### src/rtl/imm_decode_stage_pkg.sv
`default_nettype none
// +----------------------------------------------------------------------------+
// | imm_decode_stage_pkg                                                       |
// | Shared constants, immediate-format enum and buffer entry struct.           |
// | Rev 1.0                                                                    |
// +----------------------------------------------------------------------------+
package imm_decode_stage_pkg;

    localparam int WORD_SIZE_P  = 16;
    localparam int NUM_EXTENDED = 10;
    localparam int NUM_ARCH_REG = 8;

    // Same encoding the opcode decoder drives onto imm_sel.
    typedef enum logic [3:0] {
        IMM_ZX_7_0    = 4'd0,
        IMM_ZX_8_6    = 4'd1,
        IMM_ZX_6_0    = 4'd2,
        IMM_ZX_10_6   = 4'd3,
        IMM_SX_7_0    = 4'd4,
        IMM_SX_10_0   = 4'd5,
        IMM_SX_5_0    = 4'd6,
        IMM_ZX_6_3    = 4'd7,
        IMM_ZX_5_3    = 4'd8,
        IMM_STORE     = 4'd9,
        IMM_NONE      = 4'd15
    } imm_sel_e;

    typedef struct packed {
        logic [WORD_SIZE_P-1:0] instruction;
        logic [WORD_SIZE_P-1:0] pc;
        logic [WORD_SIZE_P-1:0] immediate;
        logic                   illegal;
    } imm_decode_entry_s;

endpackage
`default_nettype wire

### src/rtl/imm_decode_stage_if.sv
`default_nettype none
// +----------------------------------------------------------------------------+
// | imm_decode_stage_if                                                        |
// | Fetch-side and issue-side handshakes plus flush for the decode stage.      |
// | Rev 1.0                                                                    |
// +----------------------------------------------------------------------------+
interface imm_decode_stage_if;
    import imm_decode_stage_pkg::*;

    logic                   flush_i;
    logic                   valid_i;
    logic                   ready_o;
    logic [WORD_SIZE_P-1:0] instruction_i;
    logic [WORD_SIZE_P-1:0] pc_i;
    logic [3:0]             imm_sel_i;
    logic                   valid_o;
    logic                   ready_i;
    logic [WORD_SIZE_P-1:0] instruction_o;
    logic [WORD_SIZE_P-1:0] pc_o;
    logic [WORD_SIZE_P-1:0] immediate_o;
    logic                   imm_illegal_o;

    modport master (
        output flush_i, valid_i, instruction_i, pc_i, imm_sel_i, ready_i,
        input  ready_o, valid_o, instruction_o, pc_o, immediate_o, imm_illegal_o
    );

    modport slave (
        input  flush_i, valid_i, instruction_i, pc_i, imm_sel_i, ready_i,
        output ready_o, valid_o, instruction_o, pc_o, immediate_o, imm_illegal_o
    );
endinterface
`default_nettype wire

### src/rtl/imm_decode_stage_extension.sv
`default_nettype none
// +----------------------------------------------------------------------------+
// | extension                                                                  |
// | Produces all extended immediate formats from one instruction word.         |
// | Rev 1.0                                                                    |
// +----------------------------------------------------------------------------+
module extension
    import imm_decode_stage_pkg::*;
(
    input  wire logic [WORD_SIZE_P-1:0]                  instruction,
    output logic      [NUM_EXTENDED-1:0][WORD_SIZE_P-1:0] extended
);

    always_comb begin
        extended[0] = {8'b0, instruction[7:0]};
        extended[1] = {13'b0, instruction[8:6]};
        extended[2] = {9'b0, instruction[6:0]};
        extended[3] = {11'b0, instruction[10:6]};
        extended[4] = {{8{instruction[7]}}, instruction[7:0]};
        extended[5] = {{5{instruction[10]}}, instruction[10:0]};
        extended[6] = {{10{instruction[5]}}, instruction[5:0]};
        extended[7] = {12'b0, instruction[6:3]};
        extended[8] = {13'b0, instruction[5:3]};
        extended[9] = {instruction[15:11], 8'b0, instruction[2:0]};
    end

endmodule
`default_nettype wire

### src/rtl/imm_decode_stage.sv
`default_nettype none
// +----------------------------------------------------------------------------+
// | imm_decode_stage                                                           |
// | Selects the immediate per instruction and queues results for issue.       |
// | Rev 1.0                                                                    |
// +----------------------------------------------------------------------------+
module imm_decode_stage
    import imm_decode_stage_pkg::*;
#(
    parameter int DEPTH_P = 2
) (
    input  wire logic          clk_i,
    input  wire logic          reset_i,
    imm_decode_stage_if.slave  bus
);

    localparam int c_PTR_W = $clog2(DEPTH_P);
    localparam int c_CNT_W = $clog2(DEPTH_P + 1);

    logic [NUM_EXTENDED-1:0][WORD_SIZE_P-1:0] w_ext;
    imm_decode_entry_s                        w_entry;
    imm_decode_entry_s                        r_mem [DEPTH_P];
    logic [c_PTR_W-1:0]                       r_head;
    logic [c_PTR_W-1:0]                       r_tail;
    logic [c_CNT_W-1:0]                       r_count;
    logic                                     w_ready;
    logic                                     w_valid;
    logic                                     w_enq;
    logic                                     w_deq;

    function automatic logic [c_PTR_W-1:0] ptr_inc(input logic [c_PTR_W-1:0] p);
        return (p == c_PTR_W'(DEPTH_P - 1)) ? '0 : p + 1'b1;
    endfunction

    extension u_extension (
        .instruction (bus.instruction_i),
        .extended    (w_ext)
    );

    always_comb begin
        w_entry.instruction = bus.instruction_i;
        w_entry.pc          = bus.pc_i;
        w_entry.immediate   = '0;
        w_entry.illegal     = 1'b0;
        if (bus.imm_sel_i < 4'(NUM_EXTENDED)) begin
            w_entry.immediate = w_ext[bus.imm_sel_i];
        end else if (bus.imm_sel_i != IMM_NONE) begin
            w_entry.illegal = 1'b1;
        end
    end

    // Handshake readiness comes only from registered occupancy, never from ready_i.
    assign w_ready = (r_count != c_CNT_W'(DEPTH_P));
    assign w_valid = (r_count != '0);
    assign w_enq   = bus.valid_i & w_ready & ~bus.flush_i;
    assign w_deq   = w_valid & bus.ready_i & ~bus.flush_i;

    always_ff @(posedge clk_i) begin
        if (reset_i || bus.flush_i) begin
            r_head  <= '0;
            r_tail  <= '0;
            r_count <= '0;
        end else begin
            if (w_enq) r_tail <= ptr_inc(r_tail);
            if (w_deq) r_head <= ptr_inc(r_head);
            if (w_enq && !w_deq)      r_count <= r_count + 1'b1;
            else if (!w_enq && w_deq) r_count <= r_count - 1'b1;
        end
    end

    always_ff @(posedge clk_i) begin
        if (w_enq) r_mem[r_tail] <= w_entry;
    end

    assign bus.ready_o       = w_ready;
    assign bus.valid_o       = w_valid;
    assign bus.instruction_o = r_mem[r_head].instruction;
    assign bus.pc_o          = r_mem[r_head].pc;
    assign bus.immediate_o   = r_mem[r_head].immediate;
    assign bus.imm_illegal_o = w_valid & r_mem[r_head].illegal;

endmodule
`default_nettype wire

### src/flat_wrapper.sv
// flat-port wrapper written by rule: the top's interface ports become plain ports
module imm_decode_stage_flat import imm_decode_stage_pkg::*;
#(
    parameter int DEPTH_P = 2
)
  (clk_i, reset_i, bus_flush_i, bus_valid_i, bus_instruction_i, bus_pc_i, bus_imm_sel_i, bus_ready_i, bus_ready_o, bus_valid_o, bus_instruction_o, bus_pc_o, bus_immediate_o, bus_imm_illegal_o);
  imm_decode_stage_if bus_i ();
  input  wire logic clk_i;
  input  wire logic reset_i;
  input wire logic [$bits(bus_i.flush_i)-1:0] bus_flush_i;
  input wire logic [$bits(bus_i.valid_i)-1:0] bus_valid_i;
  input wire logic [$bits(bus_i.instruction_i)-1:0] bus_instruction_i;
  input wire logic [$bits(bus_i.pc_i)-1:0] bus_pc_i;
  input wire logic [$bits(bus_i.imm_sel_i)-1:0] bus_imm_sel_i;
  input wire logic [$bits(bus_i.ready_i)-1:0] bus_ready_i;
  output wire logic [$bits(bus_i.ready_o)-1:0] bus_ready_o;
  output wire logic [$bits(bus_i.valid_o)-1:0] bus_valid_o;
  output wire logic [$bits(bus_i.instruction_o)-1:0] bus_instruction_o;
  output wire logic [$bits(bus_i.pc_o)-1:0] bus_pc_o;
  output wire logic [$bits(bus_i.immediate_o)-1:0] bus_immediate_o;
  output wire logic [$bits(bus_i.imm_illegal_o)-1:0] bus_imm_illegal_o;
  assign bus_i.flush_i = bus_flush_i;
  assign bus_i.valid_i = bus_valid_i;
  assign bus_i.instruction_i = bus_instruction_i;
  assign bus_i.pc_i = bus_pc_i;
  assign bus_i.imm_sel_i = bus_imm_sel_i;
  assign bus_i.ready_i = bus_ready_i;
  assign bus_ready_o = bus_i.ready_o;
  assign bus_valid_o = bus_i.valid_o;
  assign bus_instruction_o = bus_i.instruction_o;
  assign bus_pc_o = bus_i.pc_o;
  assign bus_immediate_o = bus_i.immediate_o;
  assign bus_imm_illegal_o = bus_i.imm_illegal_o;
  imm_decode_stage #(.DEPTH_P(DEPTH_P)) u_core (.clk_i(clk_i), .reset_i(reset_i), .bus(bus_i));
endmodule
### config.mk
export PLATFORM = asap7
export DESIGN_NAME = imm_decode_stage_flat
export DESIGN_NICKNAME = d
export VERILOG_FILES = /design/src/rtl/imm_decode_stage_pkg.sv /design/src/rtl/imm_decode_stage_if.sv /design/src/rtl/imm_decode_stage_extension.sv /design/src/rtl/imm_decode_stage.sv /design/src/flat_wrapper.sv
export SDC_FILE = /design/constraint.sdc
export NUM_CORES = 1
export LEC_CHECK = 0
export ABC_CLOCK_PERIOD_IN_PS = 230
export BUFFER_PORTS_ARGS = -buffer_cell BUFx2_ASAP7_75t_R
export CORE_MARGIN = 1.5
export CORE_UTILIZATION = 30
export CORNER = BC
export DETAILED_ROUTE_END_ITERATION = 6
export MAX_ROUTING_LAYER = M5
export PLACE_DENSITY_LB_ADDON = 0.08
export SLEW_MARGIN = 20
export SYNTH_ARGS = -nofsm -noshare
export SYNTH_HDL_FRONTEND = slang
export SYNTH_SLANG_ARGS = --single-unit
### constraint.sdc
# times in ps, capacitances in fF
create_clock -name clk_i -period 230 [get_ports clk_i]
set_input_delay 46 -clock clk_i [delete_from_list [all_inputs] [get_ports clk_i]]
set_output_delay 46 -clock clk_i [all_outputs]
set_load 5 [all_outputs]
### asap7_excerpts/config.mk
# From asap7/config.mk (excerpt)
# The design's config.mk overrides what is set with ?=.
export DONT_USE_CELLS          = *x1p*_ASAP7* *xp*_ASAP7*
export DONT_USE_CELLS          += SDF* ICG*
export MIN_ROUTING_LAYER       ?= M2
export MIN_CLK_ROUTING_LAYER   ?= M4
export MAX_ROUTING_LAYER       ?= M7
### asap7_excerpts/tech.lef
# From asap7/lef/asap7_tech_1x_201209.lef (excerpt)
LAYER M2
  TYPE ROUTING ;
  DIRECTION HORIZONTAL ;
  WIDTH 0.018 ;
  PITCH 0.045 0.036 ;
END M2
LAYER M3
  TYPE ROUTING ;
  DIRECTION VERTICAL ;
  PITCH 0.036 ;
  WIDTH 0.018 ;
END M3
LAYER M4
  TYPE ROUTING ;
  DIRECTION HORIZONTAL ;
  PITCH 0.048 ;
  WIDTH 0.024 ;
END M4
LAYER M5
  TYPE ROUTING ;
  DIRECTION VERTICAL ;
  PITCH 0.048 ;
  WIDTH 0.024 ;
END M5
LAYER M6
  TYPE ROUTING ;
  DIRECTION HORIZONTAL ;
  PITCH 0.064 ;
  WIDTH 0.032 ;
END M6
LAYER M7
  TYPE ROUTING ;
  DIRECTION VERTICAL ;
  PITCH 0.064 ;
  WIDTH 0.032 ;
  TYPE ROUTING ;
  DIRECTION VERTICAL ;
END M7
# From asap7/lef/asap7sc7p5t_28_R_1x_220121a.lef (excerpt)
SITE asap7sc7p5t
  CLASS CORE ;
  SIZE 0.054 BY 0.270 ;
END asap7sc7p5t
### asap7_excerpts/setRC.tcl
# From asap7/setRC.tcl (excerpt)
# kohm/um and fF/um, for estimates until the routed wires are extracted.
set_layer_rc -layer M2 -resistance 4.62311E-02 -capacitance 1.84542E-01
set_layer_rc -layer M3 -resistance 3.63251E-02 -capacitance 1.53955E-01
set_layer_rc -layer M4 -resistance 2.03083E-02 -capacitance 1.89434E-01
set_layer_rc -layer M5 -resistance 1.93005E-02 -capacitance 1.71593E-01
set_layer_rc -layer M6 -resistance 1.18619E-02 -capacitance 1.76146E-01
set_layer_rc -layer M7 -resistance 1.25311E-02 -capacitance 1.47030E-01
set_wire_rc -signal -resistance 3.23151E-02 -capacitance 1.73323E-01
set_wire_rc -clock -resistance 5.13971E-02 -capacitance 1.44549E-01
### asap7_excerpts/cells.lib
/* An excerpt, not the whole library; the values are those that the flow read. It holds, for a
   selection of cell families, the type with the most instances after synthesis (run 1). It also
   covers part of the worst setup path after synthesis (run 1). Delay tables are given for some arcs
   of that path. Further tables are examples, with their first few index points only. All files have
   the units and conditions of the first. Everything else is left out. */
/* asap7/lib/NLDM/asap7sc7p5t_AO_RVT_FF_nldm_211120.lib.gz */
library (asap7sc7p5t_AO_RVT_FF_nldm_211120) {
  delay_model : table_lookup;
  capacitive_load_unit (1,ff);
  leakage_power_unit : "1pW";
  time_unit : "1ps";
  voltage_unit : "1V";
  input_threshold_pct_fall : 50;
  input_threshold_pct_rise : 50;
  nom_temperature : 0;
  nom_voltage : 0.77;
  output_threshold_pct_fall : 50;
  output_threshold_pct_rise : 50;
  slew_lower_threshold_pct_fall : 10;
  slew_lower_threshold_pct_rise : 10;
  slew_upper_threshold_pct_fall : 90;
  slew_upper_threshold_pct_rise : 90;
  operating_conditions (PVT_0P77V_0C) {
    process : 1;
    temperature : 0;
    voltage : 0.77;
  }
  cell (AO21x1_ASAP7_75t_R) {
    area : 0.08748;
    leakage_power () {
      value : 82.0151;
    }
    pin (Y) {
      direction : output;
      function : "(A1 * A2) + (B)";
    }
    pin (A1) {
      direction : input;
      capacitance : 0.620008;
      rise_capacitance : 0.620008;
      fall_capacitance : 0.611597;
    }
    pin (A2) {
      direction : input;
      capacitance : 0.634173;
      rise_capacitance : 0.634173;
      fall_capacitance : 0.634001;
    }
    pin (B) {
      direction : input;
      capacitance : 0.634463;
      rise_capacitance : 0.626818;
      fall_capacitance : 0.634463;
    }
  }
}
/* asap7/lib/NLDM/asap7sc7p5t_INVBUF_RVT_FF_nldm_220122.lib.gz */
library (asap7sc7p5t_INVBUF_RVT_FF_nldm_211120) {
  lu_table_template (delay_template_7x7_x1) {
    variable_1 : input_net_transition;
    variable_2 : total_output_net_capacitance;
  }
  cell (BUFx2_ASAP7_75t_R) {
    area : 0.0729;
    pin (Y) {
      direction : output;
      function : "A";
      timing () {
        related_pin : "A";
        timing_sense : positive_unate;
        timing_type : combinational;
        cell_rise (delay_template_7x7_x1) {
          index_1 ("5, 10, 20, 40, 80, 160, 320");
          index_2 ("1.44, 2.88, 5.76, 11.52, 23.04, 46.08, 92.16");
          values ( \
            "12.833, 15.1458, 19.2469, 27.0069, 42.2618, 72.6543, 133.354", \
            "14.375, 16.6819, 20.7855, 28.5441, 43.7948, 74.1835, 134.892", \
            "17.1077, 19.4002, 23.4934, 31.2509, 46.5124, 76.8973, 137.61", \
            "20.8177, 23.184, 27.2907, 35.1222, 50.3904, 80.7705, 141.482", \
            "25.6039, 28.1015, 32.3042, 40.0777, 55.4388, 85.8452, 146.558", \
            "31.6728, 34.398, 38.8072, 46.5747, 61.8341, 92.0182, 152.527", \
            "38.4882, 41.6179, 46.4592, 54.3858, 69.8277, 100.137, 160.306" \
          );
        }
      }
    }
    pin (A) {
      direction : input;
      capacitance : 0.577042;
      rise_capacitance : 0.577042;
      fall_capacitance : 0.576706;
    }
  }
  cell (INVx1_ASAP7_75t_R) {
    area : 0.04374;
    leakage_power () {
      value : 32.6162;
    }
    pin (Y) {
      direction : output;
      function : "!A";
    }
    pin (A) {
      direction : input;
      capacitance : 0.683716;
      rise_capacitance : 0.683678;
      fall_capacitance : 0.683716;
    }
  }
}
/* asap7/lib/NLDM/asap7sc7p5t_OA_RVT_FF_nldm_211120.lib.gz */
library (asap7sc7p5t_OA_RVT_FF_nldm_211120) {
  power_lut_template (power_template_7x7_x1) {
    variable_1 : input_transition_time;
    variable_2 : total_output_net_capacitance;
  }
  cell (OA21x2_ASAP7_75t_R) {
    area : 0.10206;
    leakage_power () {
      value : 118.393;
    }
    pin (Y) {
      direction : output;
      function : "(A1 * B) + (A2 * B)";
      internal_power () {
        related_pin : "B";
        when : "(!A1 * A2)";
        rise_power (power_template_7x7_x1) {
          index_1 ("5, 10, 20");
          index_2 ("1.44, 2.88");
          values ( \
            "0.2211, 0.231332", \
            "0.215092, 0.224645", \
            "0.210249, 0.217085" \
          );
        }
      }
    }
    pin (A1) {
      direction : input;
      capacitance : 0.618357;
      rise_capacitance : 0.61012;
      fall_capacitance : 0.618357;
    }
    pin (A2) {
      direction : input;
      capacitance : 0.64849;
      rise_capacitance : 0.64849;
      fall_capacitance : 0.648421;
    }
    pin (B) {
      direction : input;
      capacitance : 0.636321;
      rise_capacitance : 0.636321;
      fall_capacitance : 0.629252;
    }
  }
}
/* asap7/lib/NLDM/asap7sc7p5t_SEQ_RVT_FF_nldm_220123.lib */
library (asap7sc7p5t_SEQ_RVT_FF_nldm_220123) {
  lu_table_template (delay_template_7x7) {
    variable_1 : input_net_transition;
    variable_2 : total_output_net_capacitance;
  }
  power_lut_template (passive_power_template_7x1) {
    variable_1 : input_transition_time;
  }
  cell (DFFHQNx1_ASAP7_75t_R) {
    area : 0.2916;
    leakage_power () {
      value : 150.698;
    }
    pin (QN) {
      direction : output;
      function : "IQN";
      timing () {
        related_pin : "CLK";
        timing_sense : non_unate;
        timing_type : rising_edge;
        cell_rise (delay_template_7x7) {
          index_1 ("5, 10, 20, 40, 80, 160, 320");
          index_2 ("0.72, 1.44, 2.88, 5.76, 11.52, 23.04, 46.08");
          values ( \
            "33.7549, 37.0862, 42.5329, 51.6495, 67.6078, 98.0141, 158.312", \
            "35.3278, 38.6193, 44.0722, 53.2093, 69.1807, 99.5755, 159.863", \
            "37.8917, 41.225, 46.6707, 55.7888, 71.7458, 102.15, 162.447", \
            "41.5975, 44.9369, 50.3807, 59.4977, 75.4545, 105.863, 166.15", \
            "46.4214, 49.7606, 55.2055, 64.3239, 80.2705, 110.691, 170.977", \
            "52.6827, 56.0193, 61.4665, 70.5944, 86.5556, 116.977, 177.287", \
            "60.1412, 63.481, 68.9239, 78.0464, 94.0076, 124.42, 184.711" \
          );
        }
      }
    }
    pin (CLK) {
      direction : input;
      capacitance : 0.52201;
      rise_capacitance : 0.517449;
      fall_capacitance : 0.52201;
      internal_power () {
        when : "(!D * !QN)";
        fall_power (passive_power_template_7x1) {
          index_1 ("5, 10");
          values ( \
            "0.729938, 0.724046" \
          );
        }
      }
    }
    pin (D) {
      direction : input;
      capacitance : 0.62135;
      rise_capacitance : 0.62135;
      fall_capacitance : 0.619256;
    }
    ff (IQN,IQNN) {
      clocked_on : "CLK";
      next_state : "!D";
    }
  }
}
# Use of the excerpt's cells after synthesis (run 1)
# synth_cell_usage
lib_cell	n	area_um2
DFFHQNx1	103	30.035
OA21x2	62	6.328
AO21x1	60	5.249
INVx1	59	2.581
BUFx2	26	1.895
types not in the excerpt (25)	283	29.495
total	593	75.583

# Slew, load and delay along the worst setup path after synthesis (run 1)
# OpenSTA, ideal clock, no wires.
# synth_path_start
kind	register -> output
launch_clock_arrival_ps	0.0
# synth_arcs
lib_cell	arc	edges	input_slew_ps	load_cap_fF	cell_delay_ps	t_out_ps
DFFHQNx1	CLK->QN	rise->rise	0.0	0.58	31.5	31.5
BUFx2	A->Y	rise->rise	11.7	4.62	19.6	51.1
BUFx2	A->Y	rise->rise	16.7	9.79	28.0	79.1
BUFx2	A->Y	rise->rise	31.8	6.48	26.7	105.9
OA21x2	A2->Y	rise->rise	22.6	5.00	25.6	131.4
# synth_capture
arrival_time_ps	131.4
required_time_ps	184.0
setup_slack_ps	52.6

==> metrics.cfg, run 1 <==
[global_route]
grt_pass1_vias=5185
grt_max_degree=45
grt_overflow=0
grt_pass1_wl_mm=2.81
grtUsageTotal=0.0803

[timing]
clock_skew_ps=2.79
min_period_ps=237
rsz0062_at_grt=true
fin_ws_ps=-7.07
finalCritPeriodShare=1.03
finalSetupViolations=35
final_max_slew_viol_count=0
tightest_slew_ps=154
hold_viol_final=0
clock.fmax_ghz=4.22
hold_slack_ps=7.68
relSlewSlack=0.518

[floorplanning]
die_w_um=18.9
row_count=58
die_y_um=18.9
initial_utilization=0.305
io_pins=92
die_area_sq_um=356
coreArea_sq_um=248

[layout]
fillers=1250
utilization=0.363
layout-drive-gt1-share=0.443
area_growth_pct=19.0
antenna_cells=0
mostFrequentLayoutCell=DFFHQNx1
seq_area_sq_um=30.1
final_area_sq_um=89.9
multi_input_area_sq_um=39.2
mostFrequentLayoutCells=101 x DFFHQNx1, 62 x OA21x2, 60 x AO21x1, 59 x INVx1, 51 x BUFx2
finalNetCount=715

[setup_path]
required_ps=184
crit_path_end_kind=primary output
cp_data_arrival_time_ps=191
startpoint_type=flop
crit_path_max_fanout=10
critPathKind=flop to primary output

[synth]
synth_xor_area_frac=0.00212
yosys_warnings=1
synth-compound-area-share=0.324
synthDistinctLibCells=30
synthAdderAreaFrac=0
syn-instance-count=593
yosysSeqAreaShare=0.397
synth-simple-area-share=0.178
ys_ff_latch=103
synth_nets=634
synth_area_sq_um=75.6
syn_avg_cell_area_sq_um=0.127
synth_comb_area_leader=compound AO/OA/AOI/OAI gates

[power]
switching_power_mw=0.659
pwr_density_cell_nw_per_um2=23000
power_frac_seq=0.473
ir_drop_v=0.00541
clkPwrFrac=0.178
finalPower_mw=2.07
leakage_nw=56.7
internal_power_mw=1.41
power_frac_comb=0.349
swShare=0.318

[place]
hpwlAfterDp_mm=1.25
port_buffers=91
dpl-instance-area_sq_um=83.2
gp_congestion=0.543

[detailed_routing]
routed_via_density=6.84
wl_mm=1.82
first_pass_iters=2
ant_nets=0
drc=0
num_vias=5437
drtIter0Drc=108
post_drt_wl_per_cell_um=2.29

[cts]
path_clk_slew_ps=23
numCtsBuffers=9
htree_levels=3
cts_buffer_depth=2
clock_latency_ps=49
hold_buffers=0
cts.sinks=103
cts_root_buffer=BUFx4
cts_tree=built

[status]
violations=negative setup slack
status=finished with violations

[min_path]
hp-class=input pin to flop

[run]
cap_violations=0

-- stage by stage --
stage,TNS (ps),std cells,setup WS (ps)
after floorplan,0,593,52.6
after global placement,0,770,22.9
after detailed placement,0,770,20.1
after CTS,-156,795,-6.46
after global routing,-493,795,-14.2
final,-156,795,-7.07
-- sequential cells by signal, indices dropped and copies added, names as in the netlist, named ones only --
register        flops
u_core.r_head       1
u_core.r_tail       1
u_core.r_count      2
u_core.r_mem       98
-- path summary, 6_finish.rpt --
check | start | endpoint | slack [ps] | cells past startpoint
min reg2reg | u_core.r_mem[1][0]$_DFFE_PP_ | u_core.r_mem[1][0]$_DFFE_PP_ | 37 | 1
min | bus_pc_i[8] | u_core.r_mem[0][25]$_DFFE_PP_ | 8 | 2
max reg2reg | u_core.r_count[1]$_SDFFE_PP0P_ | u_core.r_mem[0][2]$_DFFE_PP_ | 45 | 3
max | flop | bus_pc_o[3] | -7 | 5
-- repair_timing --
action | CTS | global route
hold endpoints to repair | 0 | 0
endpoints found under the setup margin | 43 | 49
setup buffers | 4 | 0
pin swaps | 1 | 1
cloned | 5 | 1
gates resized for setup | 93 | 43
-- routing by layer --
layer	routed length, um	GRT usage	vias up
M1	-	-	2176
M2	777	0.140	2971
M3	848	0.119	235
M4	122	0.0208	55
M5	74	0.0215	0
M6	0	-	0
M7	0	-	-
-- Yosys cell counts --
cell type    n  area [sq um]
AND2x2      16          1.40
AND3x1      41          3.59
AND4x1       9         0.919
AND5x1       3         0.350
AND5x2       1         0.292
AO211x2      1         0.233
AO21x1      60          5.25
AO21x2      34          3.47
AO32x1       1         0.117
AOI21x1     37          4.32
BUFx2       26          1.90
BUFx3       12          1.05
BUFx4        2         0.204
BUFx4f       2         0.233
BUFx6f       8          1.17
DFFHQNx1   103          30.0
INVx1       59          2.58
INVx2        4         0.233
INVx3        1        0.0729
NAND2x1     53          4.64
NAND2x2      1         0.146
NOR2x1       2         0.175
NOR3x1       2         0.321
OA211x2      7         0.816
OA21x2      62          6.33
OA22x2      10          1.46
OA31x2       6          1.31
OAI21x1     10          1.17
OR3x1       19          1.66
XNOR2x2      1         0.160
-- worst max-delay path, cell delays in order (launching register included) --
cell	delay (ps)
DFFHQNx2	52
BUFx6f	22
BUFx6f	19
NAND2x1	9
OA21x2	17
BUFx2	19
-- area by class of cell --
| class | count | share of cell area |
|---|---|---|
| clock buffer | 12 | 0.0131 |
| clock inverter | 4 | 0.00405 |
| inverter | 64 | 0.0321 |
| multi-input combinational | 376 | 0.436 |
| sequential | 103 | 0.334 |
| tap | 116 | 0.0376 |
| timing repair buffer | 120 | 0.143 |
-- power groups by stage --
stage / sequential, mW / combinational [mW] / clock [mW]
final: 0.981 / 0.722 / 0.369
after detailed placement: 1.00 / 0.659 / 0
after floorplan: 0.995 / 0.543 / 0
after global routing: 0.990 / 0.757 / 0.398
after CTS: 0.977 / 0.709 / 0.379
after global placement: 1.00 / 0.657 / 0
-- kinds of logic (layout without fill, tap and decap cells) --
logic type                after synthesis  count (layout)
buffers and inverters                 114             200
DFF                                   103             103
xor gates and xnor gates                1               1
AOI/OAI and AO/OA                     228             228
and+or+nand+nor                       147             147
Power figures use the tool's default switching activity.
==> inputs of run 2 (changes only) <==
ABC_AREA = 1   (was not set)
==> run 2 against run 1 <==
Net effect:
- the flow still finishes with violations (negative setup slack)
- wire length down 7.8%
- worst setup slack worse by 2.0 ps
- worst hold slack better by 0.36 ps
- critical path depth unchanged
- area after synthesis down 1.2%
- via count down 7.3%
- combinational power down 11%
- global-route usage down 0.29 points
- largest cell class unchanged
==> metrics.cfg, run 2 <==
[status]
status=finished with violations  ; unchanged
violations=negative setup slack  ; unchanged

[detailed_routing]
ant_nets=0  ; unchanged
drtIter0Drc=97  ; was 108
drc=0  ; unchanged
wl_mm=1.68  ; was 1.82 mm
routed_via_density=6.16  ; was 6.84
wl_m2_um=741  ; was 777 um
m4_length_um=119  ; was 122 um
first_pass_iters=3  ; was 2
dr_wl_m3_um=759  ; was 848 um
num_vias=5041  ; was 5437
post_drt_wl_per_cell_um=2.05  ; was 2.29 um

[power]
internal_power_mw=1.46  ; was 1.41 mW
leakage_nw=54.1  ; was 56.7 nW
pwr_density_cell_nw_per_um2=23900  ; was 23000 nW/um^2
switching_power_mw=0.666  ; was 0.659 mW
power_frac_comb=0.302  ; was 0.349
clkPwrFrac=0.226  ; was 0.178
power_frac_seq=0.472  ; was 0.473
ir_drop_v=0.00510  ; was 0.00541 V
swShare=0.313  ; was 0.318
finalPower_mw=2.13  ; was 2.07 mW

[setup_path]
required_ps=184  ; about the same
crit_path_end_kind=primary output  ; unchanged
startpoint_type=flop  ; unchanged
r2r-start=u_core.r_count[1]$_SDFFE_PP0P_  ; unchanged
cp_data_arrival_time_ps=193  ; was 191 ps
crit_path_max_fanout=8  ; was 10
critPathKind=flop to primary output  ; unchanged

[layout]
final_area_sq_um=89.0  ; was 89.9 sq um
largest_register_ff_count=98  ; unchanged
mostFrequentLayoutCells=138 x NOR2x1, 123 x AO21x1, 102 x DFFHQNx1, 69 x INVx1, 48 x BUFx2  ; was 101 x DFFHQNx1, 62 x OA21x2, 60 x AO21x1, 59 x INVx1, 51 x BUFx2
mostFrequentLayoutCell=NOR2x1  ; was DFFHQNx1
fillers=1250  ; unchanged
regMostFlops=u_core.r_mem  ; unchanged
area_growth_pct=19.1  ; was 19.0%
utilization=0.360  ; was 0.363
finalNetCount=740  ; was 715
top_regs=u_core.r_mem: 98 flops, u_core.r_count: 2 flops  ; unchanged
antenna_cells=0  ; unchanged
multi_input_area_sq_um=38.6  ; was 39.2 sq um
layout-drive-gt1-share=0.239  ; was 0.443
seq_area_sq_um=30.0  ; was 30.1 sq um

[cts]
cts_buffer_depth=2  ; unchanged
clock_latency_ps=50  ; was 49 ps
cts.sinks=103  ; unchanged
cts_tree=built  ; unchanged
cts_root_buffer=BUFx4  ; unchanged
path_clk_slew_ps=22  ; was 23 ps
htree_levels=3  ; unchanged
hold_buffers=0  ; unchanged
numCtsBuffers=9  ; unchanged

[synth]
syn_avg_cell_area_sq_um=0.122  ; was 0.127 sq um
yosys.area.top_type=DFFHQNx1  ; unchanged
synth_common_cells=146 x NOR2x1, 123 x AO21x1, 103 x DFFHQNx1, 69 x INVx1, 36 x AOI21x1  ; was 103 x DFFHQNx1, 62 x OA21x2, 60 x AO21x1, 59 x INVx1, 53 x NAND2x1
synth_area_sq_um=74.7  ; was 75.6 sq um
yosys_warnings=1  ; unchanged
synth.area.top_cells=DFFHQNx1 40%, NOR2x1 17%, AO21x1 14%  ; was DFFHQNx1 40%, OA21x2 8.4%, AO21x1 6.9%
yosysSeqAreaShare=0.402  ; was 0.397
yosysMostFrequentCell=NOR2x1  ; was DFFHQNx1
ys_ff_latch=103  ; unchanged
synth_nets=653  ; was 634
syn-instance-count=612  ; was 593
synth_top_cell_area_share=0.402  ; was 0.397
synthDistinctLibCells=25  ; was 30
ys.flop_type=DFFHQNx1  ; unchanged
async_flop_share=0  ; unchanged

[min_path]
holdCritStartpoint=bus_pc_i[15]  ; was bus_pc_i[8]
hp-class=input pin to flop  ; unchanged

[timing]
clock_skew_ps=3.43  ; was 2.79 ps
finalCritPeriodShare=1.04  ; was 1.03
clock.fmax_ghz=4.18  ; was 4.22 GHz
fin_ws_ps=-9.10  ; was -7.07 ps
finalSetupViolations=32  ; was 35
tns_ps=-134  ; was -156 ps
hold_viol_final=0  ; unchanged
final_max_slew_viol_count=0  ; unchanged
tightest_slew_ps=93.0  ; was 154 ps
min_period_ps=239  ; was 237 ps
rsz0062_at_grt=true  ; unchanged
relSlewSlack=0.709  ; was 0.518

[global_route]
grt_max_degree=41  ; was 45
grt_pass1_wl_mm=2.61  ; was 2.81 mm
grt_pass1_vias=5002  ; was 5185
grt_overflow=0  ; unchanged
grtUsageTotal=0.0774  ; was 0.0803

[floorplanning]
die_w_um=18.8  ; was 18.9 um
io_pins=92  ; unchanged
row_count=58  ; unchanged
coreArea_sq_um=247  ; was 248 sq um
die_area_sq_um=353  ; was 356 sq um
initial_utilization=0.303  ; was 0.305
die_y_um=18.8  ; was 18.9 um

[place]
dpl-instance-area_sq_um=83.1  ; was 83.2 sq um
hpwlAfterDp_mm=1.16  ; was 1.25 mm
port_buffers=91  ; unchanged
gp_congestion=0.538  ; was 0.543

[run]
cap_violations=0  ; unchanged

run 2: what timing repair did:
action,4_1_cts,5_1_grt
pin swaps,1,0
resized for setup,59,10
endpoints found under the setup margin,40,49
setup buffers,4,0
cloned,7,0
run 2: cells by family after synthesis:
kind of cell / share of synthesized area
compound gates: 0.264
buf+inv: 0.0888
xor+xnor: 0.00215
flops: 0.402
simple gates: 0.243
run 2: per-stage QoR:
stage               hold WS [ps]  setup WS, ps  instances
floorplan                   43.6          49.7        612
global placement            44.6          28.0        794
detailed placement          44.6          26.7        794
CTS                         5.87         -9.78        820
global route                4.31         -15.6        819
finish                      8.04         -9.10        819
run 2: power groups by stage:
stage          clock, mW  combinational, mW  sequential (mW)
2_1_floorplan          0              0.497             1.02
3_3_place_gp           0              0.612             1.03
3_5_place_dp           0              0.615             1.03
4_1_cts            0.493              0.648             1.01
5_1_grt            0.510              0.676             1.02
6_report           0.481              0.643             1.01
run 2: worst max-delay path, stage by stage, from the launching register on:
cell	delay, ps
DFFHQNx2	44
BUFx6f	20
BUFx6f	16
BUFx16f	17
OA211x2	25
BUFx6f	16
run 2: layer usage:
layer	up-vias	part of all wire	track usage
M3	198	0.45	0.112
M6	0	0	-
M4	51	0.071	0.0216
M7	-	0	-
M1	2120	-	-
M5	0	0.036	0.0181
M2	2672	0.44	0.140
run 2: cell type report:
cell class	count	share of cell area
clock buffers	15	0.0252
inverters	71	0.0354
multi-input cells	400	0.433
flip-flops and latches	103	0.338
well taps	116	0.0380
repair buffers	114	0.130
run 2: path summary, 6_finish.rpt:
kind	slack, ps	endpoint	depth (start not counted)
setup reg to reg	22	u_core.r_mem[1][31]$_DFFE_PP_	7
setup / recovery	-9	bus_imm_illegal_o	5
hold / removal	8	u_core.r_mem[1][32]$_DFFE_PP_	2
hold reg to reg	45	u_core.r_mem[0][11]$_DFFE_PP_	3
==> inputs of run 3 (changes only) <==
CTS_BUF_LIST = BUFx4_ASAP7_75t_R BUFx8_ASAP7_75t_R BUFx16f_ASAP7_75t_R   (was not set)
==> run 3 against run 2 <==
Net effect:
- the flow still finishes with violations (negative setup slack)
- power down 4.2%
- combinational power about the same
- sequential power about the same
- worst setup slack worse by 0.65 ps
- design area down 0.62%
- largest cell class unchanged
- cell count unchanged
- global-route usage about the same
- first-iteration DRC count up 3.1%
- critical path depth unchanged
- non-clock buffer count unchanged
- clock skew down 0.27 ps
==> metrics.cfg, run 3 (synthesis gave the netlist of run 2 again) <==
[timing]
hold_viol_final=0  ; unchanged
clock_skew_ps=3.16  ; was 3.43 ps
relSlewSlack=0.750  ; was 0.709
fin_ws_ps=-9.74  ; was -9.10 ps
min_period_ps=240  ; was 239 ps
finalCritPeriodShare=1.04  ; about the same
finalSetupViolations=36  ; was 32
final_max_slew_viol_count=0  ; unchanged
rsz0062_at_grt=true  ; unchanged
clock.fmax_ghz=4.17  ; was 4.18 GHz
tightest_slew_ps=80.0  ; was 93.0 ps

[floorplanning]
io_pins=92  ; unchanged
die_y_um=18.8  ; unchanged
row_count=58  ; unchanged
coreArea_sq_um=247  ; unchanged
die_area_sq_um=353  ; unchanged
die_w_um=18.8  ; unchanged
initial_utilization=0.303  ; unchanged

[setup_path]
rrSetupSlack_ps=28  ; was 22 ps
crit_path_end_kind=primary output  ; unchanged
reg2reg_depth=7  ; unchanged
required_ps=184  ; about the same
startpoint_type=flop  ; unchanged
crit_end=bus_imm_illegal_o  ; unchanged
cp_data_arrival_time_ps=194  ; was 193 ps
reg2reg_to=u_core.r_mem[0][2]$_DFFE_PP_  ; was u_core.r_mem[1][31]$_DFFE_PP_
crit_path_max_fanout=8  ; unchanged
r2r-start=u_core.r_count[1]$_SDFFE_PP0P_  ; unchanged
critPathKind=flop to primary output  ; unchanged

[cts]
cts_tree=built  ; unchanged
numCtsBuffers=9  ; unchanged
htree_levels=3  ; unchanged
cts_root_buffer=BUFx4  ; unchanged
path_clk_slew_ps=22  ; about the same
cts.sinks=103  ; unchanged
clock_latency_ps=50  ; about the same
cts_buffer_depth=2  ; unchanged

[global_route]
grt_pass1_vias=5000  ; was 5002
grt_overflow=0  ; unchanged
grt_max_degree=41  ; unchanged
grtUsageTotal=0.0772  ; was 0.0774
grt_pass1_wl_mm=2.61  ; about the same

[layout]
layout-drive-gt1-share=0.239  ; unchanged
area_growth_pct=18.4  ; was 19.1%
finalNetCount=740  ; unchanged
utilization=0.358  ; was 0.360
largest_register_ff_count=98  ; unchanged
final_area_sq_um=88.4  ; was 89.0 sq um
mostFrequentLayoutCells=138 x NOR2x1, 123 x AO21x1, 102 x DFFHQNx1, 69 x INVx1  ; was 138 x NOR2x1, 123 x AO21x1, 102 x DFFHQNx1, 69 x INVx1, 48 x BUFx2
mostFrequentLayoutCell=NOR2x1  ; unchanged
antenna_cells=0  ; unchanged
fillers=1247  ; was 1250
multi_input_area_sq_um=38.6  ; unchanged
seq_area_sq_um=30.0  ; unchanged
regMostFlops=u_core.r_mem  ; unchanged
top_regs=u_core.r_mem: 98 flops, u_core.r_count: 2 flops  ; unchanged

[detailed_routing]
post_drt_wl_per_cell_um=2.06  ; was 2.05 um
ant_nets=0  ; unchanged
first_pass_iters=2  ; was 3
wl_m2_um=752  ; was 741 um
routed_via_density=6.16  ; unchanged
drc=0  ; unchanged
num_vias=5041  ; unchanged
top_layer_used=M5  ; unchanged
wl_mm=1.69  ; was 1.68 mm
dr_wl_m3_um=759  ; unchanged
m4_length_um=114  ; was 119 um
drtIter0Drc=100  ; was 97

[place]
gp_congestion=0.538  ; unchanged
port_buffers=91  ; unchanged
dpl-instance-area_sq_um=83.1  ; unchanged
hpwlAfterDp_mm=1.16  ; unchanged

[min_path]
holdCritStartpoint=bus_pc_i[11]  ; was bus_pc_i[15]
hp-class=input pin to flop  ; unchanged

[power]
leakage_nw=53.5  ; was 54.1 nW
pwr_density_cell_nw_per_um2=23100  ; was 23900 nW/um^2
ir_drop_v=0.00511  ; was 0.00510 V

[status]
status=finished with violations  ; unchanged
violations=negative setup slack  ; unchanged

[run]
cap_violations=0  ; unchanged

-- run 3: cell count changes in the layout (fill, tap and decap cells not counted), sizes merged --
cell / before / now
BUF: 129 / 126
INV: 71 / 74
-- run 3: repair_timing --
item,4_1_cts,5_1_grt
gates resized for setup,59,10
endpoints found under the setup margin,40,49
cloned,7,0
setup buffers,4,0
hold buffers,0,0
hold endpoints to repair,0,0
pin swaps,1,0
-- run 3: where the power goes --
| part | internal (mW) | leakage (nW) | switching [mW] | total, mW |
|---|---|---|---|---|
| Sequential | 0.897 | 16.0 | 0.108 | 1.01 |
| Combinational | 0.312 | 36.2 | 0.332 | 0.644 |
| Clock | 0.167 | 1.34 | 0.226 | 0.393 |
| Total | 1.38 | 53.5 | 0.666 | 2.04 |
-- run 3: cell type report --
| class | instances | area share |
|---|---|---|
| clock buffer | 12 | 0.0171 |
| inverter | 71 | 0.0356 |
| clock inverter | 3 | 0.00198 |
| tap | 116 | 0.0383 |
| timing repair buffer | 114 | 0.131 |
| sequential | 103 | 0.340 |
| multi-input combinational | 400 | 0.436 |
-- run 3: how the worst min path moves through the flow --
stage / to / slack, ps / cells after the start
after floorplan: u_core.r_mem[0][10]$_DFFE_PP_ / 44 / 3
after global placement: u_core.r_mem[0][3]$_DFFE_PP_ / 45 / 3
final: u_core.r_mem[0][28]$_DFFE_PP_ / 7 / 2
after global routing: u_core.r_mem[0][32]$_DFFE_PP_ / 4 / 2
after CTS: u_core.r_mem[0][28]$_DFFE_PP_ / 6 / 2
after detailed placement: u_core.r_mem[0][11]$_DFFE_PP_ / 45 / 3
-- run 3: through the flow --
| step | TNS (ps) | hold WS [ps] | cells | total power [mW] | setup slack, ps |
|---|---|---|---|---|---|
| 4_1_cts | -200 | 5.93 | 820 | 2.06 | -9.60 |
| 6_report | -159 | 7.40 | 819 | 2.04 | -9.74 |
| 3_3_place_gp | 0 | 44.6 | 794 | 1.64 | 28.0 |
| 5_1_grt | -519 | 4.27 | 819 | 2.11 | -15.2 |
| 3_5_place_dp | 0 | 44.6 | 794 | 1.64 | 26.7 |
| 2_1_floorplan | 0 | 43.6 | 612 | 1.51 | 49.7 |
-- run 3: worst max-delay path: stages (launching register included) --
cell and delay, ps:
DFFHQNx2 44, BUFx6f 20, BUFx6f 16, BUFx16f 18, OA211x2 25, BUFx6f 16
-- run 3: metal layers --
layer	up-vias	GRT usage
M7	-	-
M6	0	-
M5	0	0.0174
M4	53	0.0216
M3	183	0.112
M2	2685	0.140
M1	2120	-
